### src/rtl/gcd_lcm_pkg.sv
// Shared types and constants for the GCD/LCM job dispatcher.
//   state_e   : dispatcher FSM states
//   MODE_*    : job mode encoding (0 = GCD, 1 = LCM)
//   W_DEFAULT : default operand/result width
package gcd_lcm_pkg;

    localparam int unsigned W_DEFAULT = 8;

    localparam logic MODE_GCD = 1'b0;
    localparam logic MODE_LCM = 1'b1;

    typedef enum logic [1:0] {
        StIdle,
        StLoad,
        StRun,
        StHold
    } state_e;

endpackage

### src/rtl/gcd_lcm_dispatcher_if.sv
// Job/result stream and core-side signals of the GCD/LCM dispatcher.
//   in_*   : job stream (valid/ready), operands and mode
//   out_*  : result stream (valid/ready), result, mode, error flag
//   core_* : operand/control outputs to the core and its ready/result
// Modports: slave = dispatcher side, master = environment side.
interface gcd_lcm_dispatcher_if
    import gcd_lcm_pkg::*;
#(
    parameter int unsigned W = W_DEFAULT
);
    logic         in_valid;
    logic         in_ready;
    logic [W-1:0] in_a;
    logic [W-1:0] in_b;
    logic         in_mode;

    logic         out_valid;
    logic         out_ready;
    logic [W-1:0] out_result;
    logic         out_mode;
    logic         out_err;

    logic [W-1:0] core_a;
    logic [W-1:0] core_b;
    logic         core_reset;
    logic         core_prompt;
    logic         core_ready;
    logic [W-1:0] core_result;

    modport slave (
        input  in_valid, in_a, in_b, in_mode, out_ready, core_ready, core_result,
        output in_ready, out_valid, out_result, out_mode, out_err,
        output core_a, core_b, core_reset, core_prompt
    );

    modport master (
        output in_valid, in_a, in_b, in_mode, out_ready, core_ready, core_result,
        input  in_ready, out_valid, out_result, out_mode, out_err,
        input  core_a, core_b, core_reset, core_prompt
    );

endinterface

### src/rtl/gcd_lcm_job_fifo.sv
// Synchronous job FIFO with full/empty flags.
//   clk, reset : clock, synchronous active-low reset (empties the FIFO)
//   push_i     : write data_i (caller guarantees !full_o)
//   pop_i      : advance head (caller guarantees !empty_o)
//   data_o     : current head entry
//   full_o, empty_o : occupancy flags
// Depth must be a power of two so the pointers wrap naturally.
module gcd_lcm_job_fifo #(
    parameter int unsigned Width = 17,
    parameter int unsigned Depth = 4
) (
    input  logic             clk,
    input  logic             reset,
    input  logic             push_i,
    input  logic [Width-1:0] data_i,
    input  logic             pop_i,
    output logic [Width-1:0] data_o,
    output logic             full_o,
    output logic             empty_o
);

    localparam int unsigned PtrW = (Depth > 1) ? $clog2(Depth) : 1;

    logic [Width-1:0] mem_q [Depth];
    logic [PtrW-1:0]  wr_ptr_q;
    logic [PtrW-1:0]  rd_ptr_q;
    logic [PtrW:0]    count_q;

    always_ff @(posedge clk) begin
        if (push_i) begin
            mem_q[wr_ptr_q] <= data_i;
        end
    end

    always_ff @(posedge clk) begin
        if (!reset) begin
            wr_ptr_q <= '0;
            rd_ptr_q <= '0;
            count_q  <= '0;
        end else begin
            if (push_i) begin
                wr_ptr_q <= wr_ptr_q + 1'b1;
            end
            if (pop_i) begin
                rd_ptr_q <= rd_ptr_q + 1'b1;
            end
            unique case ({push_i, pop_i})
                2'b10:   count_q <= count_q + 1'b1;
                2'b01:   count_q <= count_q - 1'b1;
                default: count_q <= count_q;
            endcase
        end
    end

    assign data_o  = mem_q[rd_ptr_q];
    assign full_o  = (count_q == (PtrW + 1)'(Depth));
    assign empty_o = (count_q == '0);

endmodule

### src/rtl/gcd_lcm_dispatcher.sv
// Job dispatcher for the combined GCD/LCM core: queues jobs in a FIFO, runs them on
// the core one at a time and presents each result downstream.
//   clk, reset : clock, synchronous active-low reset (discards active and queued jobs)
//   bus        : job stream, result stream and core interface (slave modport)
//   busy       : FSM not idle, or jobs queued
// Optional: define GCD_LCM_DISPATCH_TIMEOUT_EN to abort a job after TIMEOUT RUN cycles
// without core_ready (out_err=1, out_result=0).
module gcd_lcm_dispatcher
    import gcd_lcm_pkg::*;
#(
    parameter int unsigned W          = W_DEFAULT,
    parameter int unsigned FIFO_DEPTH = 4,
    parameter int unsigned RST_CYC    = 2,
    parameter int unsigned TIMEOUT    = 255
) (
    input  logic                 clk,
    input  logic                 reset,
    gcd_lcm_dispatcher_if.slave  bus,
    output logic                 busy
);

    localparam int unsigned JobW = 2 * W + 1;
    localparam int unsigned CntW = (RST_CYC > 1) ? $clog2(RST_CYC) : 1;

    logic            push, pop, fifo_full, fifo_empty;
    logic [JobW-1:0] head;
    logic [W-1:0]    head_a, head_b;
    logic            head_mode;

    state_e          state_q;
    logic [CntW-1:0] cnt_q;
    logic            run_first_q;
    logic [W-1:0]    core_a_q, core_b_q, out_result_q;
    logic            core_prompt_q, core_reset_q, out_valid_q, out_mode_q;

    assign push = bus.in_valid && !fifo_full && reset;
    assign pop  = (state_q == StIdle) && !fifo_empty;

    gcd_lcm_job_fifo #(
        .Width(JobW),
        .Depth(FIFO_DEPTH)
    ) u_fifo (
        .clk    (clk),
        .reset  (reset),
        .push_i (push),
        .data_i ({bus.in_a, bus.in_b, bus.in_mode}),
        .pop_i  (pop),
        .data_o (head),
        .full_o (fifo_full),
        .empty_o(fifo_empty)
    );

    assign head_a    = head[2*W:W+1];
    assign head_b    = head[W:1];
    assign head_mode = head[0];

`ifdef GCD_LCM_DISPATCH_TIMEOUT_EN
    localparam int unsigned TmoW = $clog2(TIMEOUT + 1);
    logic [TmoW-1:0] tmo_q;
    logic            out_err_q;
`else
    logic unused_timeout;
    assign unused_timeout = ^TIMEOUT;
`endif

    always_ff @(posedge clk) begin
        if (!reset) begin
            state_q       <= StIdle;
            cnt_q         <= '0;
            run_first_q   <= 1'b0;
            core_a_q      <= '0;
            core_b_q      <= '0;
            core_prompt_q <= 1'b0;
            core_reset_q  <= 1'b1;
            out_valid_q   <= 1'b0;
            out_result_q  <= '0;
            out_mode_q    <= 1'b0;
`ifdef GCD_LCM_DISPATCH_TIMEOUT_EN
            tmo_q         <= '0;
            out_err_q     <= 1'b0;
`endif
        end else begin
            unique case (state_q)
                StIdle: begin
                    if (!fifo_empty) begin
                        core_a_q      <= head_a;
                        core_b_q      <= head_b;
                        core_prompt_q <= head_mode;
                        core_reset_q  <= 1'b1;
                        if (head_a == '0 || head_b == '0) begin
                            // One operand is zero, so a|b is the GCD; the LCM is zero.
                            out_result_q <= (head_mode == MODE_LCM) ? '0 : (head_a | head_b);
                            out_mode_q   <= head_mode;
                            out_valid_q  <= 1'b1;
                            state_q      <= StHold;
                        end else begin
                            cnt_q   <= CntW'(RST_CYC - 1);
                            state_q <= StLoad;
                        end
                    end else begin
                        // Release the core only while nothing is queued or arriving.
                        core_reset_q <= push;
                    end
                end
                StLoad: begin
                    if (cnt_q == '0) begin
                        core_reset_q <= 1'b0;
                        run_first_q  <= 1'b1;
`ifdef GCD_LCM_DISPATCH_TIMEOUT_EN
                        tmo_q        <= '0;
`endif
                        state_q      <= StRun;
                    end else begin
                        cnt_q <= cnt_q - 1'b1;
                    end
                end
                StRun: begin
                    run_first_q <= 1'b0;
                    // The first RUN cycle may still see ready left over from the last job.
                    if (!run_first_q && bus.core_ready) begin
                        out_result_q <= bus.core_result;
                        out_mode_q   <= core_prompt_q;
                        out_valid_q  <= 1'b1;
                        state_q      <= StHold;
                    end
`ifdef GCD_LCM_DISPATCH_TIMEOUT_EN
                    else if (tmo_q == TmoW'(TIMEOUT - 1)) begin
                        out_result_q <= '0;
                        out_mode_q   <= core_prompt_q;
                        out_err_q    <= 1'b1;
                        out_valid_q  <= 1'b1;
                        core_reset_q <= 1'b1;
                        state_q      <= StHold;
                    end else begin
                        tmo_q <= tmo_q + 1'b1;
                    end
`endif
                end
                StHold: begin
                    if (bus.out_ready) begin
                        out_valid_q  <= 1'b0;
                        core_reset_q <= !fifo_empty || push;
`ifdef GCD_LCM_DISPATCH_TIMEOUT_EN
                        out_err_q    <= 1'b0;
`endif
                        state_q      <= StIdle;
                    end
                end
                default: state_q <= StIdle;
            endcase
        end
    end

    assign bus.in_ready    = reset && !fifo_full;
    assign bus.out_valid   = out_valid_q;
    assign bus.out_result  = out_result_q;
    assign bus.out_mode    = out_mode_q;
    assign bus.core_a      = core_a_q;
    assign bus.core_b      = core_b_q;
    assign bus.core_reset  = core_reset_q;
    assign bus.core_prompt = core_prompt_q;
`ifdef GCD_LCM_DISPATCH_TIMEOUT_EN
    assign bus.out_err     = out_err_q;
`else
    assign bus.out_err     = 1'b0;
`endif
    assign busy = (state_q != StIdle) || !fifo_empty;

endmodule

### src/flat_wrapper.sv
// flat-port wrapper written by rule: the top's interface ports become plain ports
module gcd_lcm_dispatcher_flat import gcd_lcm_pkg::*;
#(
    parameter int unsigned W          = W_DEFAULT,
    parameter int unsigned FIFO_DEPTH = 4,
    parameter int unsigned RST_CYC    = 2,
    parameter int unsigned TIMEOUT    = 255
)
  (clk, reset, busy, bus_in_valid, bus_in_a, bus_in_b, bus_in_mode, bus_out_ready, bus_core_ready, bus_core_result, bus_in_ready, bus_out_valid, bus_out_result, bus_out_mode, bus_out_err, bus_core_a, bus_core_b, bus_core_reset, bus_core_prompt);
  gcd_lcm_dispatcher_if #(.W(W)) bus_i ();
  input  logic clk;
  input  logic reset;
  output logic busy;
  input wire logic [$bits(bus_i.in_valid)-1:0] bus_in_valid;
  input wire logic [$bits(bus_i.in_a)-1:0] bus_in_a;
  input wire logic [$bits(bus_i.in_b)-1:0] bus_in_b;
  input wire logic [$bits(bus_i.in_mode)-1:0] bus_in_mode;
  input wire logic [$bits(bus_i.out_ready)-1:0] bus_out_ready;
  input wire logic [$bits(bus_i.core_ready)-1:0] bus_core_ready;
  input wire logic [$bits(bus_i.core_result)-1:0] bus_core_result;
  output wire logic [$bits(bus_i.in_ready)-1:0] bus_in_ready;
  output wire logic [$bits(bus_i.out_valid)-1:0] bus_out_valid;
  output wire logic [$bits(bus_i.out_result)-1:0] bus_out_result;
  output wire logic [$bits(bus_i.out_mode)-1:0] bus_out_mode;
  output wire logic [$bits(bus_i.out_err)-1:0] bus_out_err;
  output wire logic [$bits(bus_i.core_a)-1:0] bus_core_a;
  output wire logic [$bits(bus_i.core_b)-1:0] bus_core_b;
  output wire logic [$bits(bus_i.core_reset)-1:0] bus_core_reset;
  output wire logic [$bits(bus_i.core_prompt)-1:0] bus_core_prompt;
  assign bus_i.in_valid = bus_in_valid;
  assign bus_i.in_a = bus_in_a;
  assign bus_i.in_b = bus_in_b;
  assign bus_i.in_mode = bus_in_mode;
  assign bus_i.out_ready = bus_out_ready;
  assign bus_i.core_ready = bus_core_ready;
  assign bus_i.core_result = bus_core_result;
  assign bus_in_ready = bus_i.in_ready;
  assign bus_out_valid = bus_i.out_valid;
  assign bus_out_result = bus_i.out_result;
  assign bus_out_mode = bus_i.out_mode;
  assign bus_out_err = bus_i.out_err;
  assign bus_core_a = bus_i.core_a;
  assign bus_core_b = bus_i.core_b;
  assign bus_core_reset = bus_i.core_reset;
  assign bus_core_prompt = bus_i.core_prompt;
  gcd_lcm_dispatcher #(.W(W), .FIFO_DEPTH(FIFO_DEPTH), .RST_CYC(RST_CYC), .TIMEOUT(TIMEOUT)) u_core (.clk(clk), .reset(reset), .bus(bus_i), .busy(busy));
endmodule
### config.mk
export PLATFORM = asap7
export DESIGN_NAME = gcd_lcm_dispatcher_flat
export DESIGN_NICKNAME = d
export VERILOG_FILES = /design/src/rtl/gcd_lcm_pkg.sv /design/src/rtl/gcd_lcm_dispatcher_if.sv /design/src/rtl/gcd_lcm_job_fifo.sv /design/src/rtl/gcd_lcm_dispatcher.sv /design/src/flat_wrapper.sv
export SDC_FILE = /design/constraint.sdc
export NUM_CORES = 1
export LEC_CHECK = 0
export BUFFER_PORTS_ARGS = -buffer_cell BUFx2_ASAP7_75t_R
export CAP_MARGIN = 20
export CORE_MARGIN = 1.2
export CORE_UTILIZATION = 30
export CORNER = TC
export DETAILED_ROUTE_END_ITERATION = 10
export GPL_ROUTABILITY_DRIVEN = 0
export PLACE_DENSITY_LB_ADDON = 0.12
export REMOVE_ABC_BUFFERS = 1
export SYNTH_ARGS = -nofsm -noshare
export SYNTH_HDL_FRONTEND = slang
export SYNTH_SLANG_ARGS = --single-unit
### constraint.sdc
# times in ps, capacitances in fF
create_clock -name clk -period 450 [get_ports clk]
set_input_delay 90 -clock clk [delete_from_list [all_inputs] [get_ports clk]]
set_output_delay 90 -clock clk [all_outputs]
set_load 0.5 [all_outputs]
=== Word-level counts from Yosys, hierarchy flattened ===
Memory sizes are Yosys's and may differ from the RTL's. A register that Yosys moved wholly into a read port is not among the register bits.
Cells that the tools add are included.

* Bits of input ports: 30
* Output and inout bits: 31
* Memories kept: 1
* RAM bits: 68
* Logic and storage cells: 97
* Bits in registers: 39

* Add/subtract/negate cells: 5
* Muxes and demuxes: 35
* Bitwise logic cells: 2
* Equality and inequality tests: 12
* Reduce and logical (&&, ||, !) cells: 29

{| class="wikitable"
|+ Memories
! name !! words !! bits a word !! read ports !! clocked after Yosys merged registers in !! wr ports !! line !! text
|-
| u_core.u_fifo.mem_q || 4 || 17 || 1 || 1 || 1 || gcd_lcm_job_fifo.sv:24 || <nowiki>logic [Width-1:0] mem_q [Depth];</nowiki>
|}

{| class="wikitable"
|+ Operators by type and width
! operator !! count
|-
| $mux 8 || 4
|-
| $logic_not 8->1 || 2
|-
| $mux 1 || 16
|-
| $pmux 8 s2 || 1
|-
| $mux 2 || 7
|-
| $ne 2x2->1 const B || 5
|-
| $reduce_bool 2->1 || 5
|-
| $or 8x8->8 || 1
|-
| $pmux 2 s4 || 1
|-
| $reduce_and 4->1 || 2
|-
| $eq 2x2->1 const B || 3
|-
| $pmux 1 s2 || 3
|-
| $pmux 1 s3 || 2
|-
| $pmux 3 s2 || 1
|-
| $reduce_and 3->1 || 2
|-
| $reduce_bool 3->1 || 2
|-
| $logic_and 1x1->1 || 5
|-
| $reduce_and 5->1 || 1
|-
| $add 2x1->2 const B || 2
|-
| $eq 2x1->1 const B || 2
|-
| $reduce_and 2->1 || 2
|-
| $add 3x1->3 const B || 1
|-
| $eq 3x3->1 const B || 1
|-
| $logic_not 1->1 || 3
|-
| 7 further kinds || 9
|}

=== Depth between registers and ports, before layout ===
Gate-level depths: netlist of the first run.

* Depth in word-level cells: 7
* Depth in mapped cells: 10
* Mapped depth without buffers: 6

=== By module ===
A second synthesis of the first run with hierarchy kept.

* Cells, all modules: 596
* Area total of the unflattened synthesis: 76.049 µm²

{| class="wikitable"
|+ By module, submodules not included
! module !! cells each !! area each (µm²) !! sequential area each (µm²) !! instances
|-
| gcd_lcm_job_fifo || 399 || 52.109 || 22.453 || 1
|-
| gcd_lcm_dispatcher || 197 || 23.940 || 9.331 || 1
|}

=== Worst setup path before layout of the first run ===
OpenSTA, ideal clock, no wires.

* Kind: register to register
* From: reg with a tool-made name
* To: reg u_core.out_mode_q (netlist: u_core.bus.out_mode)
* Buffers on the path: 2
* Setup time: 20.5 ps
* Data required time: 429.5 ps
* Data arrival time: 309.4 ps
* Cell stages (with the launch flop): 9
* Path slack: 120.2 ps
* Period minus slack after synthesis: 329.8 ps
* Path through: DFFHQNx1 -> INVx2 -> BUFx2 -> OA211x2 -> OR4x1 -> OR4x1 -> NAND3x1 -> BUFx3 -> AO32x1

{| class="wikitable"
|+ RTL lines
! what !! line !! text
|-
| end signal: assignment || gcd_lcm_dispatcher.sv:93 || <nowiki>out_mode_q <= head_mode;</nowiki>
|-
| end signal: assignment || gcd_lcm_dispatcher.sv:122 || <nowiki>out_mode_q <= core_prompt_q;</nowiki>
|-
| end: declaration || gcd_lcm_dispatcher.sv:34 || <nowiki>logic core_prompt_q, core_reset_q, out_valid_q, out_mode_q;</nowiki>
|}

=== Worst setup path after layout of the first run ===
* From: reg u_core.state_q[0]
* To: out busy

* Cells in the longest elaborated chain, start to end: 2

{| class="wikitable"
|+ RTL lines
! what !! line !! text
|-
| start: declaration || gcd_lcm_dispatcher.sv:30 || <nowiki>state_e state_q;</nowiki>
|-
| start signal: assignment || gcd_lcm_dispatcher.sv:68 || <nowiki>state_q <= StIdle;</nowiki>
|-
| start signal: assignment || gcd_lcm_dispatcher.sv:95 || <nowiki>state_q <= StHold;</nowiki>
|-
| start signal: assignment || gcd_lcm_dispatcher.sv:98 || <nowiki>state_q <= StLoad;</nowiki>
|-
| $reduce_bool 2->1 || gcd_lcm_dispatcher.sv:167 || <nowiki>assign busy = (state_q != StIdle) || !fifo_empty;</nowiki>
|-
| $logic_or 1x1->1 || gcd_lcm_dispatcher.sv:167 ||
|-
| end: declaration || flat_wrapper.sv:13 || <nowiki>output logic busy;</nowiki>
|}

Every way passes these cells.

==> run_results.csv, run 1 <==
group,metric,value,unit
run_status,outcome,"finished, final reports clean",
pwr,peakVddDrop,4.96,mV
timing,finalHoldViolations,0,
timing,setup_slack,68.2,ps
placement,placed_cells,722,
floorplan,die_h,17.9,µm
timing,slew_violations,0,
timing,hold-worst-slack,42.6,ps
synth,yosys_warnings,1,
global_routing,grt.busiest_layer,"M2",
clock_network,cts_buffer_depth,2,
synth,netlist.area_leader.share,43.8,%
timing,post-route-min-period,382,ps
timing,min_period_over_period,84.8,%
global_routing,grt_pass1_vias,4566,
clock_network,cts_max_level,3,
timing,worst_slew_pin_slew,137,ps
clock_network,clock_sinks,109,
critical_path,end_kind,"primary output",
pwr,powerDensity,18400,nW/µm²
clock_network,post_cts_resized,0,
critical_path,setup.worst_path.start_class,"flip-flop",
global_routing,grt_max_degree,36,
synth,syn_area_per_cell,0.125,µm²
route,drc,0,
floorplan,die_width,17.9,µm
route,antenna_left,0,
synth,synthCells,579,
route,drtIter0Drc,153,
synth,synth_comb_area_leader,"compound AO/OA/AOI/OAI gates",
layout,regArea,31.8,µm²
global_routing,grt_pass1_wl,2.48,mm
synth,yosysTopAreaCell,"DFFHQNx1",
global_routing,grt_usage,6.18,%
clock_network,postCtsHoldBufs,0,
layout,area_delta_synth_final,9.97,%
clock_network,cts_tree,"built",
route,vias,4963,
clock_network,path_clk_slew,32,ps
floorplan,rows,57,
clock_network,root_buffer,"BUFx4",
synth,yosys.area_share.adder,0,%
synth,synth_ff_type,"DFFHQNx1",
route,firstDrtPassIters,4,
route,routed_wl,1.64,mm
placement,dp_hpwl,1.16,mm
placement,place.port_buffers,59,
global_routing,m2_usage,14.6,%
synth,yosys.area_share.simple,22.1,%
pwr,leakage,63.8,nW
synth,synth-async-reset-ratio,0,%
layout,antenna-diode-count,0,
timing,clock_skew,5.17,ps
critical_path,arrival,292,ps
synth,syn_area,72.5,µm²
synth,synth_compound_area_share,23.5,%
synth,synth_seq_cells,109,
critical_path,crit_type,"flip-flop to primary output",
critical_path,critical_path_required,360,ps
timing,rsz0062_at_grt,"no",
route,detail_route.wl_per_cell,2.22,µm
synth,synthXorXnorAreaFrac,1.11,%
route,via_per_inst,6.72,
timing,slew_headroom,57.1,%
synth,synth.area.top_cells,"DFFHQNx1 (44%), AO21x1 (11%), NOR2x1 (8.8%)",
clock_network,clk_latency,68,ps
hold_path,min_path_type,"input port to flip-flop",
floorplan,die_area,322,µm²
layout,drive_above_1_share,25.2,%
global_routing,grtUsagem4,1.64,%
timing,fmax,2.62,GHz
layout,stdcell_count,738,
timing,setup-violations-final,0,
critical_path,critPathMaxFanout,22,
layout,fillerInstances,1180,
run,cap_violations,0,
synth,synth_seq_area_share,43.8,%
global_routing,gr-total-overflow,0,
floorplan,top_level_ports,61,
floorplan,coreArea,239,µm²
clock_network,post-cts-setup-buffers,0,
placement,place_ws,76.0,ps
global_routing,m3_usage,11.8,%
floorplan,initial_core_util,30.4,%
layout,utilization,33.4,%
layout,multiInputGateArea,33.9,µm²
layout,final_nets,649,
synth,synth.distinct_cells,31,
clock_network,cts_buffers,9,
==> through the flow <==
| step | TNS, ps | power, mW | area, µm² |
|---|---|---|---|
| floorplan | -650 | 1.17 | 68.9 |
| global placement | 0 | 1.32 | 77.9 |
| detailed placement | 0 | 1.32 | 77.9 |
| CTS | 0 | 1.48 | 79.8 |
| global route | 0 | 1.53 | 79.8 |
| finish | 0 | 1.47 | 79.8 |
==> cells by family (layout without fill, tap and decap cells) <==
kind of cell    count (synthesis)  in the layout
simple gates                  178            178
compound gates                170            170
buf+inv                       116            161
flops                         109            109
xor+xnor                        5              5
other cells                     1              1
==> path summary, 6_finish.rpt <==
path	cells past startpoint	slack [ps]	to	startpoint
worst max register to register	7	70	u_core.bus.out_result[5]$_SDFFE_PN0P_	flip-flop
worst min register to register	2	64	u_core.bus.out_result[2]$_SDFFE_PN0P_	u_core.bus.out_result[2]$_SDFFE_PN0P_
worst max-delay path	5	68	busy	u_core.state_q[0]$_SDFFE_PN0P_
worst min-delay path	2	43	u_core.u_fifo.mem_q[3][16]$_DFFE_PP_	bus_in_a[7]
==> critical path, stage by stage (launching register included) <==
cell	delay, ps
DFFHQNx1	55
BUFx3	34
AND2x2	67
AND4x1	40
INVx1	8
BUFx2	18
==> synth_stat cells, types with 2 or more instances <==
library cell	n
DFFHQNx1	109
AO21x1	94
NOR2x1	73
INVx1	72
OA211x2	41
BUFx2	35
NAND2x1	35
AND3x1	19
OR3x1	19
AO32x1	18
OR4x1	11
AND2x2	10
AOI21x1	5
OA21x2	5
OR2x2	5
OAI21x1	4
BUFx3	3
XOR2x2	3
BUFx4f	2
BUFx6f	2
NAND3x1	2
OR5x1	2
XNOR2x2	2
==> metal layers <==
| layer | vias up | wire, µm |
|---|---|---|
| M6 | 0 | 0 |
| M2 | 2657 | 726 |
| M3 | 239 | 757 |
| M7 | - | 0 |
| M4 | 43 | 102 |
| M1 | 2024 | - |
| M5 | 0 | 55 |
==> layout by cell type (no fill, tap or decap) <==
cell type / n
DFFHQNx1: 108
AO21x1: 94
NOR2x1: 73
INVx1: 72
BUFx2: 61
OA211x2: 41
NAND2x1: 35
AND3x1: 19
OR3x1: 19
AO32x1: 18
OR4x1: 11
AND2x2: 10
BUFx4: 9
BUFx3: 9
OA21x2: 5
OR2x2: 5
AOI21x1: 5
OAI21x1: 4
BUFx6f: 4
XOR2x2: 3
BUFx10: 3
NAND3x1: 2
OR5x1: 2
XNOR2x2: 2
INVx3: 2
AND4x1: 1
INVx2: 1
AO32x2: 1
AO22x1: 1
NOR3x1: 1
OAI22x1: 1
DFFHQNx2: 1
TIELOx1: 1
==> state kept, by name, indices dropped and copies added, names as in the netlist, named ones only <==
name and cells:
u_core.u_fifo.mem_q 68, u_core.u_fifo.count_q 3, u_core.bus.core_b 8, u_core.bus.out_result 8, u_core.u_fifo.rd_ptr_q 2, u_core.u_fifo.wr_ptr_q 2, u_core.cnt_q 1, u_core.bus.core_a 8
u_core.state_q 2, u_core.bus.out_mode 1, u_core.run_first_q 1, u_core.bus.core_prompt 1, u_core.bus.core_reset 1, u_core.bus.out_valid 1
==> report_power, final <==
group	internal [mW]	switching [mW]
clock	0.0703	0.0942
combinational	0.381	0.332
sequential	0.508	0.0823
==> area by class of cell <==
type	count	area share (%)
flip-flops and latches	109	39.9
repair buffers	72	7.11
inverters	73	4.02
clock buffers	14	2.10
tie cells	1	0.0548
clock inverters	2	0.183
well taps	114	4.17
multi-input cells	353	42.5
Power figures use the tool's default switching activity.
==> run 2, diff against run 1 <==
==> constraint.sdc (replaced) <==
# times in ps, capacitances in fF
create_clock -name clk -period 400 [get_ports clk]
set_input_delay 80 -clock clk [delete_from_list [all_inputs] [get_ports clk]]
set_output_delay 80 -clock clk [all_outputs]
set_load 0.5 [all_outputs]
==> run_results.csv, run 2 (synthesis results as in run 1) <==
group,metric,value,unit
run_status,outcome,"finished, final reports clean",
clock_network,cts_buffers,9,
hold_path,hold_depth,2,
layout,mostFrequentLayoutCells,"DFFHQNx1 (108), AO21x1 (94), NOR2x1 (73), INVx1 (72), BUFx2 (61)",
timing,finalSetupTns,0,ps
timing,rsz0062_at_grt,"no",
layout,area_delta_synth_final,10.6,%
clock_network,postCtsHoldBufs,0,
critical_path,crit_type,"flip-flop to primary output",
timing,finalHoldViolations,0,
critical_path,arrival,293,ps
critical_path,r2r_slack,35,ps
route,antenna_left,0,
floorplan,coreArea,239,µm²
clock_network,cts_max_level,3,
layout,stdcell_area,80.2,µm²
floorplan,rows,57,
hold_path,min_path_type,"input port to flip-flop",
global_routing,grt_max_degree,37,
layout,largest_reg_flops,68,
floorplan,top_level_ports,61,
route,routed_wl,1.67,mm
clock_network,cts_tree,"built",
critical_path,setup.worst_path.start_class,"flip-flop",
layout,layout_commonest_cell,"DFFHQNx1",
route,firstDrtPassIters,4,
pwr,leakage,64.1,nW
route,via_per_inst,6.74,
timing,min_period_over_period,93.1,%
timing,setup_slack,27.4,ps
floorplan,die_area,322,µm²
pwr,powerDensity,20800,nW/µm²
placement,post_dp_cell_area,77.9,µm²
layout,antenna-diode-count,0,
timing,clock_skew,5.13,ps
run,cap_violations,0,
critical_path,crit_end,"busy",
timing,post-route-min-period,373,ps
floorplan,die_h,17.9,µm
layout,drive_above_1_share,25.0,%
pwr,peakVddDrop,5.53,mV
layout,top_register,"u_core.u_fifo.mem_q",
clock_network,post-cts-setup-buffers,0,
timing,setup-violations-final,0,
timing,hold-worst-slack,31.6,ps
pwr,p_total,1.67,mW
critical_path,timing.rr.end,"u_core.bus.out_mode$_SDFFE_PN0P_",
critical_path,ff2ff_path_depth,7,
placement,dp_hpwl,1.15,mm
clock_network,root_buffer,"BUFx4",
route,detail_route.wl_per_cell,2.27,µm
critical_path,end_kind,"primary output",
timing,fmax,2.68,GHz
route,drc,0,
critical_path,crit_start,"u_core.state_q[1]$_SDFFE_PN0P_",
clock_network,cts_buffer_depth,2,
placement,place_ws,44.5,ps
floorplan,initial_core_util,30.4,%
route,drtIter0Drc,102,
clock_network,post_cts_resized,0,
route,vias,4964,
timing,slew_headroom,61.2,%
timing,slew_violations,0,
global_routing,gr-total-overflow,0,
global_routing,grt_usage,6.21,%
clock_network,path_clk_slew,33,ps
placement,place.port_buffers,59,
critical_path,critical_path_required,320,ps
global_routing,grt_pass1_vias,4692,
critical_path,critPathMaxFanout,22,
layout,final_nets,648,
global_routing,grt_pass1_wl,2.49,mm
clock_network,clk_latency,69,ps
floorplan,die_width,17.9,µm
clock_network,clock_sinks,109,
timing,worst_slew_pin_slew,124,ps
-- run 2: cell type report --
type,instances,area [µm²]
Clock buffer,14,1.91
Inverter,73,3.21
Sequential cell,109,31.8
Timing Repair Buffer,71,5.58
Multi-Input combinational cell,353,33.9
Tie cell,1,0.0437
Fill cell,1153,158
Tap cell,114,3.32
Clock inverter,2,0.423
-- run 2: power breakdown --
group | internal [mW] | switching [mW]
combinational | 0.425 | 0.377
clock | 0.0949 | 0.111
sequential | 0.571 | 0.0917
total | 1.09 | 0.580
-- run 2: metrics by stage --
stage,util [%],cells
floorplan,-,536
global route,33.6,737
CTS,33.6,737
finish,33.6,737
detailed placement,32.6,721
global placement,32.6,721
-- run 2: per-layer routing --
layer / global-route usage [%] / wire (µm) / vias to the layer above
M7: 0 / 0 / -
M6: 0 / 0 / 0
M5: 1.85 / 51 / 0
M4: 1.55 / 73 / 43
M3: 13.0 / 825 / 162
M2: 13.7 / 720 / 2737
M1: - / - / 2022
-- run 2: worst min-delay path by stage --
stage | end | start
floorplan | u_core.bus.out_mode$_SDFFE_PN0P_ | u_core.bus.out_mode$_SDFFE_PN0P_
global placement | flip-flop | u_core.u_fifo.rd_ptr_q[1]$_SDFFE_PN0P_
detailed placement | flip-flop | u_core.u_fifo.rd_ptr_q[1]$_SDFFE_PN0P_
CTS | u_core.u_fifo.mem_q[1][16]$_DFFE_PP_ | bus_in_a[7]
global route | u_core.u_fifo.mem_q[1][16]$_DFFE_PP_ | bus_in_a[7]
finish | u_core.u_fifo.mem_q[3][14]$_DFFE_PP_ | bus_in_a[5]
-- run 2: critical path, cell delays in order, from the launching register on --
cell	delay, ps
DFFHQNx1	84
AND2x2	72
AND4x1	40
INVx1	8
BUFx2	18
